$ cat src/rtl/reg_rename_table.sv
// Logical-to-physical register rename table with two combinational lookup ports,
// SWAP/ROTATE table edits and a small checkpoint stack of whole-table snapshots.
module reg_rename_table #(
    parameter  int NUM_REGS   = 4,
    parameter  int CKPT_DEPTH = 2,
    localparam int REG_W      = $clog2(NUM_REGS),
    localparam int CNT_W      = $clog2(CKPT_DEPTH + 1)
) (
    input  logic             clk,
    input  logic             reset,
    input  logic             op_valid,
    input  logic [2:0]       op_code,
    input  logic [REG_W-1:0] reg1,
    input  logic [REG_W-1:0] reg2,
    output logic [REG_W-1:0] reg1_mapped,
    output logic [REG_W-1:0] reg2_mapped,
    output logic [CNT_W-1:0] ckpt_count,
    output logic             ckpt_full,
    output logic             ckpt_empty,
    output logic             op_error,
    output logic             is_identity
);

    localparam logic [2:0] OP_NOP    = 3'd0;
    localparam logic [2:0] OP_SWAP   = 3'd1;
    localparam logic [2:0] OP_ROTATE = 3'd2;
    localparam logic [2:0] OP_PUSH   = 3'd3;
    localparam logic [2:0] OP_POP    = 3'd4;

    localparam int SP_W = (CKPT_DEPTH > 1) ? $clog2(CKPT_DEPTH) : 1;

    // Handshake: op_valid qualifies op_code/reg1/reg2 for exactly one cycle. There is
    // no ready; every valid op is consumed at the next edge, and a rejected one leaves
    // all state untouched and raises op_error for the following cycle.

    logic [REG_W-1:0] tbl       [NUM_REGS];
    logic [REG_W-1:0] tbl_nxt   [NUM_REGS];
    logic [REG_W-1:0] stack     [CKPT_DEPTH][NUM_REGS];
    logic [CNT_W-1:0] count_nxt;
    logic             err_nxt;
    logic             ident_nxt;
    logic             push_en;
    logic [SP_W-1:0]  push_idx;
    logic [SP_W-1:0]  pop_idx;
    logic [NUM_REGS-1:0] seen;
    logic             perm_ok;

    assign reg1_mapped = tbl[reg1];
    assign reg2_mapped = tbl[reg2];
    assign ckpt_full   = (ckpt_count == CNT_W'(CKPT_DEPTH));
    assign ckpt_empty  = (ckpt_count == '0);
    assign push_idx    = SP_W'(ckpt_count);
    assign pop_idx     = SP_W'(ckpt_count - CNT_W'(1));

    always_comb begin
        tbl_nxt   = tbl;
        count_nxt = ckpt_count;
        err_nxt   = 1'b0;
        push_en   = 1'b0;
        if (op_valid) begin
            case (op_code)
                OP_NOP: ;
                OP_SWAP: begin
                    tbl_nxt[reg1] = tbl[reg2];
                    tbl_nxt[reg2] = tbl[reg1];
                end
                OP_ROTATE: begin
                    for (int i = 0; i < NUM_REGS; i++) begin
                        tbl_nxt[REG_W'(i)] = tbl[REG_W'(i + 1)];
                    end
                end
                OP_PUSH: begin
                    if (!ckpt_full) begin
                        push_en   = 1'b1;
                        count_nxt = ckpt_count + CNT_W'(1);
                    end else begin
                        err_nxt = 1'b1;
                    end
                end
                OP_POP: begin
                    if (!ckpt_empty) begin
                        tbl_nxt   = stack[pop_idx];
                        count_nxt = ckpt_count - CNT_W'(1);
                    end else begin
                        err_nxt = 1'b1;
                    end
                end
                default: err_nxt = 1'b1;
            endcase
        end
    end

    // Identity flag is derived from the next table so it lines up with the registered table.
    always_comb begin
        ident_nxt = 1'b1;
        for (int i = 0; i < NUM_REGS; i++) begin
            if (tbl_nxt[REG_W'(i)] != REG_W'(i)) begin
                ident_nxt = 1'b0;
            end
        end
    end

    always_ff @(posedge clk) begin
        if (!reset) begin
            for (int i = 0; i < NUM_REGS; i++) begin
                tbl[REG_W'(i)] <= REG_W'(i);
            end
            ckpt_count  <= '0;
            op_error    <= 1'b0;
            is_identity <= 1'b1;
        end else begin
            tbl         <= tbl_nxt;
            ckpt_count  <= count_nxt;
            op_error    <= err_nxt;
            is_identity <= ident_nxt;
        end
    end

    // Snapshot storage carries no reset; only entries below ckpt_count are meaningful.
    always_ff @(posedge clk) begin
        if (reset && push_en) begin
            stack[push_idx] <= tbl;
        end
    end

    always_comb begin
        seen = '0;
        for (int i = 0; i < NUM_REGS; i++) begin
            seen[tbl[REG_W'(i)]] = 1'b1;
        end
        perm_ok = &seen;
    end

    a_table_is_permutation: assert property (@(posedge clk) disable iff (!reset) perm_ok);
    a_count_in_range: assert property (@(posedge clk) disable iff (!reset)
                                       ckpt_count <= CNT_W'(CKPT_DEPTH));

endmodule

$ cat config.mk
export PLATFORM = asap7
export DESIGN_NAME = reg_rename_table
export DESIGN_NICKNAME = d
export VERILOG_FILES = /design/src/rtl/reg_rename_table.sv
export SDC_FILE = /design/constraint.sdc
export NUM_CORES = 1
export LEC_CHECK = 0
export BUFFER_PORTS_ARGS = -buffer_cell BUFx4_ASAP7_75t_R
export CAP_MARGIN = 40
export CORE_ASPECT_RATIO = 0.7
export CORE_UTILIZATION = 60
export CORNER = WC
export DETAILED_ROUTE_END_ITERATION = 10
export PLACE_DENSITY_LB_ADDON = 0.12
export SYNTH_ARGS = -nofsm -noshare
export SYNTH_HDL_FRONTEND = slang
export SYNTH_SLANG_ARGS = --single-unit
$ cat constraint.sdc
# times in ps, capacitances in fF
create_clock -name clk -period 540 [get_ports clk]
set_input_delay 135 -clock clk [delete_from_list [all_inputs] [get_ports clk]]
set_output_delay 135 -clock clk [all_outputs]
set_load 0.5 [all_outputs]
After elaboration in Yosys (flattened, before gate mapping)
Memory sizes are Yosys's and may differ from the RTL's. Cells that the tools add are included.

Word-level logic and storage cells: 65. Bits in registers: 12. Input bits: 10. Output and inout bits: 10. Bits in writable memories: 16. Memories: 1.

Muxes and demuxes: 29. Magnitude comparators: 4. Bitwise gates (word level): 2. Reduce and logical (&&, ||, !) cells: 12. Equal/unequal tests: 8. Add/sub/neg operators: 2.

Memories: stack (words 2, bits a word 8, rd ports 1, clocked after memory_dff 0, write ports 1, RTL line 38) `logic [REG_W-1:0] stack [CKPT_DEPTH][NUM_REGS];`.

Operators with widths (number): bitwise mux 8 bit (2); 2-to-1 mux 2 bit (8); 2-to-1 mux 8 bit (2); one-hot mux 4 bit (3 select lines) (1); 2-to-1 mux 1 bit (9); binary-select mux 2 bit (select 2 bit) (2); demux 2 bit (select 2 bit) (2); one-hot mux 4 bit (2 select lines) (1); AND reduction 4 bit (2); equality test 3 x 2 -> 1 bit (second input constant) (2); greater-or-equal comparator 3 bit (second input constant) (2); less-than comparator 3 x 1 -> 1 bit (second input constant) (2); NOT 2 -> 3 bit (2); nonzero test 2 bit (3); inequality test 2 bit (second input constant) (2); one-hot mux 2 bit (2 select lines) (1); equality test 3 x 1 -> 1 bit (second input constant) (1); equality test 3 bit (second input constant) (1); logical AND 1 bit (3); logical NOT 3 bit (1); one-hot mux 1 bit (3 select lines) (1); OR reduction 3 bit (1); adder 2 x 1 -> 2 bit (second input constant) (1); equality test 2 bit (second input constant) (1); other kinds (4) (4).

Longest topological paths before layout
Gate-level depths: netlist (run 1).

Depth in word-level cells: 12. Depth in mapped cells: 8. Depth with buffers taken out: 7.

Worst setup path after synthesis (run 1)
Ideal clock, no wire load.

Path type: in2reg. Start: input port op_code[1]. End: register is_identity. Data required time: 531.5 ps. Path buffers: 1. Arrival time: 463.3 ps. Library setup time: 8.5 ps. Cell stages on the path: 7. Path slack: 68.2 ps. Cell sequence: BUFx6f -> XOR2x1 -> OA211x2 -> OA211x2 -> OA211x2 -> OA221x2 -> AO31x2.

Longest elaborated chain between the ends: 6. Elaborated cells on any way between the ends: 9.

RTL lines: start, declared (RTL line 12) `input logic [2:0] op_code,`; equality test 3 bit, or another cell as far along (RTL line 61) `case (op_code)`; one-hot mux 4 bit (3 select lines) (*) (RTL line 61); 2-to-1 mux 8 bit (*) (RTL line 60) `if (op_valid) begin`; nonzero test 2 bit (RTL line 97) `if (tbl_nxt[REG_W'(i)] != REG_W'(i)) begin`; 2-to-1 mux 1 bit (RTL line 97); 2-to-1 mux 1 bit (*) (RTL line 97); end signal, assigned (RTL line 115) `is_identity <= ident_nxt;`; end, declared (RTL line 21) `output logic is_identity`.

Mark *: on every way between the ends. The rest lies on a longest branch, timed or not. A chain may end at the register's enable or synchronous reset.

Final worst setup path (run 1)
Start: register tbl[7] in the netlist's numbering. End: output port reg1_mapped[1].

Longest elaborated chain between the ends: 3.

RTL lines: start, declared (RTL line 36) `logic [REG_W-1:0] tbl [NUM_REGS];`; start signal, assigned by index (RTL line 106) `tbl[REG_W'(i)] <= REG_W'(i);`; start signal, assigned (RTL line 112) `tbl <= tbl_nxt;`; binary-select mux 2 bit (select 2 bit) (RTL line 48) `assign reg1_mapped = tbl[reg1];`; 2-to-1 mux 2 bit (implied by the code) (2 in series) (RTL line 48); end, declared (RTL line 15) `output logic [REG_W-1:0] reg1_mapped,`.

No other way between the ends. The select of a mux whose other input is x is not followed.

==> results of run 1 <==
==> cells by family (layout without fill, tap and decap cells) <==
family | after synthesis | count (layout) | share of synthesized area, %
AOI/OAI and AO/OA | 87 | 87 | 34.1
xor gates and xnor gates | 1 | 1 | 0.591
buffers and inverters | 43 | 58 | 9.11
DFF | 28 | 28 | 27.6
and+or+nand+nor | 93 | 93 | 28.6
==> critical path, stage by stage, from the launching register on <==
cell      delay [ps]
DFFHQNx1         112
INVx1             44
OA211x2           58
NOR2x1            29
INVx1             26
BUFx4             44
==> cell type report <==
cell class              instances  area [µm²]
well taps                      42        1.22
fillers                       278        14.9
clock inverters                 1      0.0729
inverters                      24        1.06
repair buffers                 30        2.74
flip-flops and latches         28        8.18
multi-input cells             181        18.7
clock buffers                   3       0.219
==> layout by cell type (no fill, tap or decap), types with 2 or more instances in the layout <==
master	instances
AO221x1	2
OR4x1	2
OA22x2	2
AO21x1	20
DFFHQNx1	27
NOR2x1	16
OR5x2	2
AND4x1	3
BUFx4	19
AOI21x1	12
OAI21x1	4
OA21x2	19
OA211x2	14
AND3x1	15
OR3x1	7
AO22x1	2
BUFx2	14
AO32x1	3
AND2x2	19
NAND2x1	24
INVx1	23
OR2x2	2
AOI211x1	3
==> final timing paths <==
check                        startpoint                endpoint  slack [ps]  cells after the start
min               stack[1][2]$_DFFE_PP_   stack[1][2]$_DFFE_PP_          75                      1
max reg2reg  ckpt_count[1]$_SDFFE_PN0P_  is_identity$_SDFF_PN1_          81                      7
min reg2reg       stack[1][2]$_DFFE_PP_   stack[1][2]$_DFFE_PP_          75                      1
max                   tbl[7]$_SDFF_PN0_          reg1_mapped[1]          11                      5
==> power by group <==
part | internal, mW | switching (mW)
logic | 0.0221 | 0.0176
registers | 0.0612 | 0.00896
clock network | 0.00524 | 0.0149
total | 0.0885 | 0.0415
==> per-layer routing <==
layer / track usage [%] / wire [µm]
M7: 0 / 0
M6: 0 / 0
M5: 1.80 / 9
M4: 3.28 / 69
M3: 17.2 / 261
M2: 23.9 / 261
==> registers in the layout (all words and copies together), names as in the netlist <==
signal / flops
ckpt_count: 2
is_identity: 1
tbl: 8
stack: 16
op_error: 1
==> through the flow <==
stage / power, mW / cells / cell area, µm² / setup slack [ps]
3_3_place_gp: 0.111 / 305 / 31.9 / 32.3
5_1_grt: 0.134 / 309 / 32.2 / 0.244
3_5_place_dp: 0.112 / 305 / 31.9 / 26.7
6_report: 0.130 / 309 / 32.2 / 10.8
2_1_floorplan: 0.103 / 252 / 29.6 / 68.2
4_1_cts: 0.130 / 309 / 32.2 / 13.3
==> timing repair <==
action                     CTS  global route
setup endpoints to repair    0             1
hold buffers                 0             0
resized for setup            0             1
==> metrics.csv, run 1 <==
stage,metric,value,unit
routing,DRT Pass-1 Iters,4,
sta,FMAX,1.89,GHz
clocking,Post-CTS Setup Bufs,0,
cells_and_area,fraction of layout cells with a size suffix above 1,37.5,%
clocking,CTS Sinks,28,
routing,final WL,602,µm
sta,Fin Setup TNS,0,ps
clocking,CTS root buf,BUFx2,
clocking,H-tree levels,1,
sta,Clock Skew,8.48,ps
sta,RSZ-0062 raised after global routing,false,
setup_path,Critical Path AT,394,ps
min_path,worst min path class,reg -> reg,
routing,initial DRC count,42,
global_routing,first-pass GRT wire length,984,µm
die,Row Count,21,
synth,Ys Warns,1,
routing,drt drc,0,
place,IO buf count,19,
synth,Yosys top cell by area,DFFHQNx1,
clocking,CTS Buf Count,3,
routing,routed vias,2290,
clocking,maximum clock path buffer count,2,
synth,cell count after synthesis,252,
sta,Tmin final,529,ps
sta,Least-Margin Pin Slew,170,ps
synth,Post-synth ARST share,0,%
sta,final worst path period share,98.0,%
synth,Mapped Avg Cell Area,0.117,µm²
synth,syn nets,262,
global_routing,GRT Residual Overflow,0,
synth,sequential-to-total area share from yosys stat,27.6,%
cells_and_area,Nets,278,
sta,# setup viols final,0,
routing,DR WL/cell,1.95,µm
cells_and_area,Area growth syn-to-layout,8.92,%
synth,synthesized area,29.6,µm²
global_routing,vias in the first global route,2046,
global_routing,largest net degree at the start of global routing,17,
sta,worst rel slew slack,46.8,%
setup_path,CP required,405,ps
power,power density cells,4050,nW/µm²
cells_and_area,n_diodes,0,
synth,Synth top area share,27.6,%
place,placer congestion estimate,0.558,
setup_path,crit path max fanout,5,
die,Starting Density,62.8,%
setup_path,Crit. End Element,primary output,
run_status,outcome,"complete, no violations",
setup_path,Setup Crit Path Kind,reg -> out,
place,hpwl dp,462,µm
sta,final hold violations,0,
synth,"count leader, synth",DFFHQNx1,
setup_path,Critical Path Source Type,flop,
die,Die W,10.4,µm
clocking,CTS tree,done,
routing,ANT nets after route,0,
cells_and_area,final core utilization,68.4,%
die,Die Area,81.9,µm²
power,Leak,389,nW
die,I/O pin total,20,
synth,Seq cells post-synth,28,
synth,post-synth cell types,36,
die,Die Height,7.88,µm
sta,Max Slew Vio Count,0,
routing,routed vias/inst,7.41,
synth,Area contributors post-synth,"DFFHQNx1 28%, NAND2x1 7.1%, OA21x2 6.6%",
synth,most frequent cells after synthesis,"28 x DFFHQNx1, 24 x NAND2x1, 23 x INVx1",
clocking,Worst-path clk slew,76,ps
clocking,"Clk Latency, worst-skew pair",80,ps
synth,Main synth FF type,DFFHQNx1,
power,peak supply drop,1710,µV
die,Core Area,47.2,µm²
flow_run,max_cap viols,0,
sta,hold slack,75.3,ps
global_routing,gr usage total,9.48,%
Power figures use the tool's default switching activity.
==> run 2, diff against run 1 <==
--- a/config.mk
+++ b/config.mk
@@ -8,8 +8,9 @@
 export BUFFER_PORTS_ARGS = -buffer_cell BUFx4_ASAP7_75t_R
 export CAP_MARGIN = 40
 export CORE_ASPECT_RATIO = 0.7
-export CORE_UTILIZATION = 60
+export CORE_UTILIZATION = 61
 export CORNER = WC
+export CTS_BUF_LIST = BUFx2_ASAP7_75t_R
 export DETAILED_ROUTE_END_ITERATION = 10
 export PLACE_DENSITY_LB_ADDON = 0.12
 export SYNTH_ARGS = -nofsm -noshare
==> metrics.csv, run 2 (synthesized netlist as in run 1, its figures left out) <==
stage,metric,value,unit,change
routing,DR WL M3,262,µm,was 261 µm
global_routing,vias in the first global route,2024,,was 2046
cells_and_area,fraction of layout cells with a size suffix above 1,37.6,%,was 37.5%
run_status,outcome,"complete, no violations",,unchanged
clocking,Worst-path clk slew,76,ps,about the same
cells_and_area,"most common cell after layout, fill and taps aside",DFFHQNx1,,unchanged
cells_and_area,n_diodes,0,,unchanged
clocking,CTS root buf,BUFx2,,unchanged
setup_path,Crit path largest cell delay,152,ps,was 112 ps
die,Die Area,80.8,µm²,was 81.9 µm²
die,Die W,10.3,µm,was 10.4 µm
sta,final worst path period share,97.6,%,was 98.0%
place,pre-CTS WS,24.6,ps,was 26.7 ps
routing,ANT nets after route,0,,unchanged
min_path,worst min path class,reg -> reg,,unchanged
clocking,CTS tree,done,,unchanged
cells_and_area,Nets,277,,was 278
die,Die Height,7.83,µm,was 7.88 µm
sta,Least-Margin Pin Slew,170,ps,about the same
sta,FMAX,1.90,GHz,was 1.89 GHz
routing,WL M4,73,µm,was 69 µm
setup_path,Worst R2R Path Depth,7,,unchanged
clocking,maximum clock path buffer count,2,,unchanged
place,hpwl dp,459,µm,was 462 µm
die,I/O pin total,20,,unchanged
setup_path,CP max stage cell,DFFHQNx1,,unchanged
sta,# setup viols final,0,,unchanged
global_routing,gr usage total,9.43,%,was 9.48%
flow_run,max_cap viols,0,,unchanged
setup_path,CP endpoint,ckpt_count[0],,was reg1_mapped[1]
clocking,CTS Buf Count,3,,unchanged
setup_path,Worst path depth,2,,was 5
routing,initial DRC count,58,,was 42
setup_path,"CP delay by family, top",buffers and inverters,,unchanged
global_routing,first-pass GRT wire length,979,µm,was 984 µm
cells_and_area,Biggest register,stack,,unchanged
routing,routed vias,2335,,was 2290
power,power density cells,4060,nW/µm²,was 4050 nW/µm²
sta,Fin Setup TNS,0,ps,unchanged
place,IO buf count,19,,unchanged
routing,DRT Pass-1 Iters,3,,was 4
setup_path,FF-to-FF setup slack,82,ps,was 81 ps
sta,final hold violations,0,,unchanged
routing,drt drc,0,,unchanged
place,placer congestion estimate,0.557,,was 0.558
power,Leak,389,nW,about the same
die,Core Area,46.8,µm²,was 47.2 µm²
sta,final setup margin,12.8,ps,was 10.8 ps
cells_and_area,most frequent cells in the layout,"27 x DFFHQNx1, 24 x NAND2x1, 22 x INVx1",,"was 27 x DFFHQNx1, 24 x NAND2x1, 23 x INVx1"
sta,Clock Skew,8.33,ps,was 8.48 ps
setup_path,worst r2r dst,is_identity$_SDFF_PN1_,,unchanged
routing,routed vias/inst,7.58,,was 7.41
setup_path,Critical Path AT,392,ps,was 394 ps
die,Starting Density,63.2,%,was 62.8%
setup_path,crit path max fanout,10,,was 5
cells_and_area,max reg flops,16,,unchanged
sta,RSZ-0062 raised after global routing,false,,unchanged
setup_path,Worst Setup SP,ckpt_count[0]$_SDFFE_PN0P_,,was tbl[7]$_SDFF_PN0_
power,peak supply drop,1660,µV,was 1710 µV
setup_path,Crit. End Element,primary output,,unchanged
setup_path,Worst R2R Start,ckpt_count[1]$_SDFFE_PN0P_,,unchanged
die,Row Count,21,,unchanged
clocking,CTS Hold Bufs,0,,unchanged
setup_path,Setup Crit Path Kind,reg -> out,,unchanged
power,Design Power,0.131,mW,was 0.130 mW
routing,M2 WL,253,µm,was 261 µm
clocking,CTS Sinks,28,,unchanged
global_routing,GRT Residual Overflow,0,,unchanged
cells_and_area,fillers,268,,was 278
clocking,"Clk Latency, worst-skew pair",80,ps,about the same
sta,Max Slew Vio Count,0,,unchanged
cells_and_area,Area growth syn-to-layout,8.72,%,was 8.92%
global_routing,largest net degree at the start of global routing,17,,unchanged
cells_and_area,multi-input logic area,18.7,µm²,unchanged
setup_path,"critical path, cell by cell","INVx1, BUFx4",,"was INVx1, OA211x2, NOR2x1, INVx1, BUFx4"
sta,worst rel slew slack,46.9,%,was 46.8%
routing,DR WL/cell,1.95,µm,about the same
cells_and_area,Top Registers,"stack (16), tbl (8), ckpt_count (2)",,unchanged
setup_path,Critical Path Source Type,flop,,unchanged
cells_and_area,register area,8.18,µm²,unchanged
setup_path,Critical path buffers and inverters,2,,was 3
setup_path,CP required,405,ps,about the same
sta,Tmin final,527,ps,was 529 ps
clocking,H-tree levels,1,,unchanged
routing,final WL,602,µm,unchanged
-- run 2: cell count changes in the layout (fill, tap and decap cells not counted) --
cell   change
INVx2      +1
BUFx2      -1
INVx1      -1
-- run 2: worst min-delay path by stage --
stage | startpoint | end | slack (ps) | cells after the start
after detailed placement | stack[1][1]$_DFFE_PP_ | stack[1][1]$_DFFE_PP_ | 77 | 1
after global placement | stack[0][0]$_DFFE_PP_ | stack[0][0]$_DFFE_PP_ | 76 | 1
final | stack[1][1]$_DFFE_PP_ | stack[1][1]$_DFFE_PP_ | 76 | 1
after global routing | stack[1][0]$_DFFE_PP_ | stack[1][0]$_DFFE_PP_ | 79 | 1
after floorplan | stack[0][0]$_DFFE_PP_ | stack[0][0]$_DFFE_PP_ | 74 | 1
after CTS | stack[1][1]$_DFFE_PP_ | stack[1][1]$_DFFE_PP_ | 75 | 1
-- run 2: cell type report --
type,instances,area share (%)
flip-flops and latches,28,25.4
inverters,24,3.35
multi-input cells,181,58.2
clock buffers,3,0.680
clock inverters,1,0.227
repair buffers,29,8.29
well taps,42,3.81
-- run 2: timing repair --
action / 4_1_cts / 5_1_grt
endpoints found under the setup margin: 0 / 2
endpoints found under the hold margin: 0 / 0
setup buffers: 0 / 1
resized for setup: 0 / 2
-- run 2: through the flow --
step	instance area (µm²)	instances	util [%]	hold slack, ps
floorplan	29.6	252	-	74.1
CTS	32.1	307	68.5	75.4
detailed placement	31.8	303	67.8	77.3
finish	32.2	308	68.7	75.7
global route	32.2	308	68.7	78.7
global placement	31.8	303	67.8	76.2
-- run 2: layer usage --
| metal | vias to the layer above | global-route usage [%] | share of wire (%) |
|---|---|---|---|
| M2 | 1236 | 24.5 | 42 |
| M7 | - | 0 | 0 |
| M4 | 14 | 2.79 | 12 |
| M5 | 0 | 1.65 | 2.3 |
| M3 | 178 | 16.9 | 44 |
| M6 | 0 | 0 | 0 |
| M1 | 907 | - | - |
-- run 2: worst reg2reg max path, stage delays in order (launching register included) --
cell and delay, ps:
DFFHQNx1 131, BUFx2 72, NOR2x1 27, AOI221x1 30
OA211x2 60, OA211x2 64, OA221x2 58, AO31x2 30
-- run 2: report_power, final --
group / switching [mW] / total, mW / internal (mW)
Clock: 0.0151 / 0.0203 / 0.00524
Combinational: 0.0178 / 0.0401 / 0.0221
Sequential: 0.00904 / 0.0703 / 0.0612
==> run 3, diff against run 2 <==
--- a/config.mk
+++ b/config.mk
@@ -8,6 +8,7 @@
 export BUFFER_PORTS_ARGS = -buffer_cell BUFx4_ASAP7_75t_R
 export CAP_MARGIN = 40
 export CORE_ASPECT_RATIO = 0.7
+export CORE_MARGIN = 3
 export CORE_UTILIZATION = 61
 export CORNER = WC
 export CTS_BUF_LIST = BUFx2_ASAP7_75t_R
==> metrics.csv, run 3 (synthesized netlist as in run 1, its figures left out) <==
stage,metric,value,unit,change
sta,final hold violations,0,,unchanged
die,Die Height,11.8,µm,was 7.83 µm
routing,drt drc,0,,unchanged
run_status,outcome,"complete, no violations",,unchanged
clocking,CTS root buf,BUFx2,,unchanged
sta,final setup margin,12.9,ps,was 12.8 ps
setup_path,worst r2r dst,is_identity$_SDFF_PN1_,,unchanged
power,Design Power,0.131,mW,about the same
min_path,worst min path class,reg -> reg,,unchanged
setup_path,CP max stage cell,DFFHQNx1,,unchanged
clocking,Worst-path clk slew,76,ps,about the same
global_routing,GRT Residual Overflow,0,,unchanged
min_path,HP Start,stack[0][0]$_DFFE_PP_,,was stack[1][1]$_DFFE_PP_
cells_and_area,register area,8.18,µm²,unchanged
sta,Least-Margin Pin Slew,168,ps,was 170 ps
global_routing,vias in the first global route,2079,,was 2024
cells_and_area,most frequent cells in the layout,"27 x DFFHQNx1, 24 x NAND2x1, 23 x INVx1",,"was 27 x DFFHQNx1, 24 x NAND2x1, 22 x INVx1"
flow_run,max_cap viols,0,,unchanged
routing,DRT Pass-1 Iters,2,,was 3
die,Starting Density,66.3,%,was 63.2%
cells_and_area,final core utilization,72.1,%,was 68.7%
die,Die Area,169,µm²,was 80.8 µm²
setup_path,Critical Path AT,392,ps,about the same
die,Die W,14.3,µm,was 10.3 µm
cells_and_area,Biggest register,stack,,unchanged
routing,routed vias/inst,7.55,,was 7.58
global_routing,first-pass GRT wire length,1.02,mm,was 979 µm
sta,worst rel slew slack,47.5,%,was 46.9%
cells_and_area,Nets,277,,unchanged
cells_and_area,max reg flops,16,,unchanged
setup_path,"critical path, cell by cell","INVx1, OA211x2, NOR2x1, INVx1, BUFx4",,"was INVx1, BUFx4"
power,power density cells,4060,nW/µm²,about the same
global_routing,largest net degree at the start of global routing,17,,unchanged
routing,M2 WL,259,µm,was 253 µm
cells_and_area,fillers,250,,was 268
clocking,H-tree levels,1,,unchanged
cells_and_area,Top Registers,"stack (16), tbl (8), ckpt_count (2)",,unchanged
die,Core Area,44.6,µm²,was 46.8 µm²
sta,FMAX,1.90,GHz,about the same
cells_and_area,"most common cell after layout, fill and taps aside",DFFHQNx1,,unchanged
setup_path,Critical Path Source Type,flop,,unchanged
routing,initial DRC count,87,,was 58
sta,Tmin final,527,ps,about the same
place,hpwl dp,504,µm,was 459 µm
cells_and_area,multi-input logic area,18.7,µm²,unchanged
cells_and_area,fraction of layout cells with a size suffix above 1,37.2,%,was 37.6%
routing,DR WL M3,278,µm,was 262 µm
clocking,CTS Buf Count,3,,unchanged
cells_and_area,Area growth syn-to-layout,8.72,%,unchanged
global_routing,gr usage total,4.53,%,was 9.43%
sta,hold slack,75.0,ps,was 75.7 ps
setup_path,"most used cell, CP",INVx1,,
setup_path,crit path max fanout,5,,was 10
setup_path,Worst R2R Start,ckpt_count[0]$_SDFFE_PN0P_,,was ckpt_count[1]$_SDFFE_PN0P_
min_path,hold path depth,1,,unchanged
die,I/O pin total,20,,unchanged
place,placer congestion estimate,0.590,,was 0.557
routing,DR WL/cell,2.10,µm,was 1.95 µm
cells_and_area,n_diodes,0,,unchanged
power,peak supply drop,1680,µV,was 1660 µV
sta,# setup viols final,0,,unchanged
routing,routed vias,2311,,was 2335
clocking,CTS tree,done,,unchanged
min_path,hold endpoint,stack[0][0]$_DFFE_PP_,,was stack[1][1]$_DFFE_PP_
setup_path,Setup Crit Path Kind,reg -> out,,unchanged
place,Placement Cell Area,31.8,µm²,about the same
routing,ANT nets after route,0,,unchanged
place,pre-CTS WS,24.8,ps,was 24.6 ps
clocking,maximum clock path buffer count,2,,unchanged
power,Leak,391,nW,was 389 nW
setup_path,CP required,405,ps,about the same
routing,final WL,642,µm,was 602 µm
sta,final worst path period share,97.6,%,about the same
setup_path,Worst R2R Path Depth,7,,unchanged
clocking,"Clk Latency, worst-skew pair",80,ps,about the same
place,IO buf count,19,,unchanged
setup_path,FF-to-FF setup slack,100,ps,was 82 ps
die,Row Count,20,,was 21
clocking,CTS Sinks,28,,unchanged
cells_and_area,fin area,32.2,µm²,unchanged
sta,Max Slew Vio Count,0,,unchanged
sta,Clock Skew,8.81,ps,was 8.33 ps
routing,WL M4,90,µm,was 73 µm
setup_path,Crit path largest cell delay,111,ps,was 152 ps
setup_path,Crit. End Element,primary output,,unchanged
-- run 3: cell types whose count changed in the layout (fill, tap and decap cells not counted) --
cell and change:
INVx2 -1, BUFx6f +1, BUFx2 -1, INVx1 +1
-- run 3: routing by layer --
layer  up-vias  share of wire (%)  global-route usage, %
M7           -                  0                      0
M6           0                  0                      0
M5           0                1.9                  0.727
M4          11                 14                   2.19
M3         162                 43                   7.83
M2        1231                 40                   11.2
M1         907                  -                      -
-- run 3: layout make-up --
class	count	share of cell area, %
well taps	40	3.62
clock buffers	3	0.680
inverters	24	3.31
multi-input cells	181	58.2
flip-flops and latches	28	25.4
repair buffers	29	8.52
clock inverters	1	0.227
-- run 3: power by group --
part           switching (mW)  total [mW]  internal [mW]
logic                  0.0176      0.0400         0.0221
registers             0.00934      0.0706         0.0612
clock network          0.0149      0.0201        0.00524
-- run 3: how the worst max path moves through the flow --
| stage | startpoint | endpoint | cells after the start |
|---|---|---|---|
| after floorplan | op_code[1] | is_identity$_SDFF_PN1_ | 7 |
| after global placement | reg1[1] | is_identity$_SDFF_PN1_ | 8 |
| after detailed placement | reg1[1] | is_identity$_SDFF_PN1_ | 8 |
| after CTS | tbl[4]$_SDFF_PN1_ | reg1_mapped[0] | 5 |
| after global routing | tbl[7]$_SDFF_PN0_ | reg1_mapped[1] | 5 |
| final | tbl[7]$_SDFF_PN0_ | reg1_mapped[1] | 5 |
-- run 3: repair_timing --
action,CTS,global route
endpoints found under the setup margin,0,2
setup buffers,0,1
hold buffers,0,0
endpoints found under the hold margin,0,0
resized for setup,0,1
-- run 3: worst max-delay path: cells and delay by family, from the launching register on --
family	cells	cell delay [ps]
compound gates	1	58
buf+inv	3	112
flops	1	111
simple gates	1	31
-- run 3: per-stage QoR --
| stage | instances | setup TNS, ps |
|---|---|---|
| after floorplan | 252 | 0 |
| after detailed placement | 301 | 0 |
| after global routing | 306 | -1.23 |
| after CTS | 305 | 0 |
| after global placement | 301 | 0 |
| final | 306 | 0 |
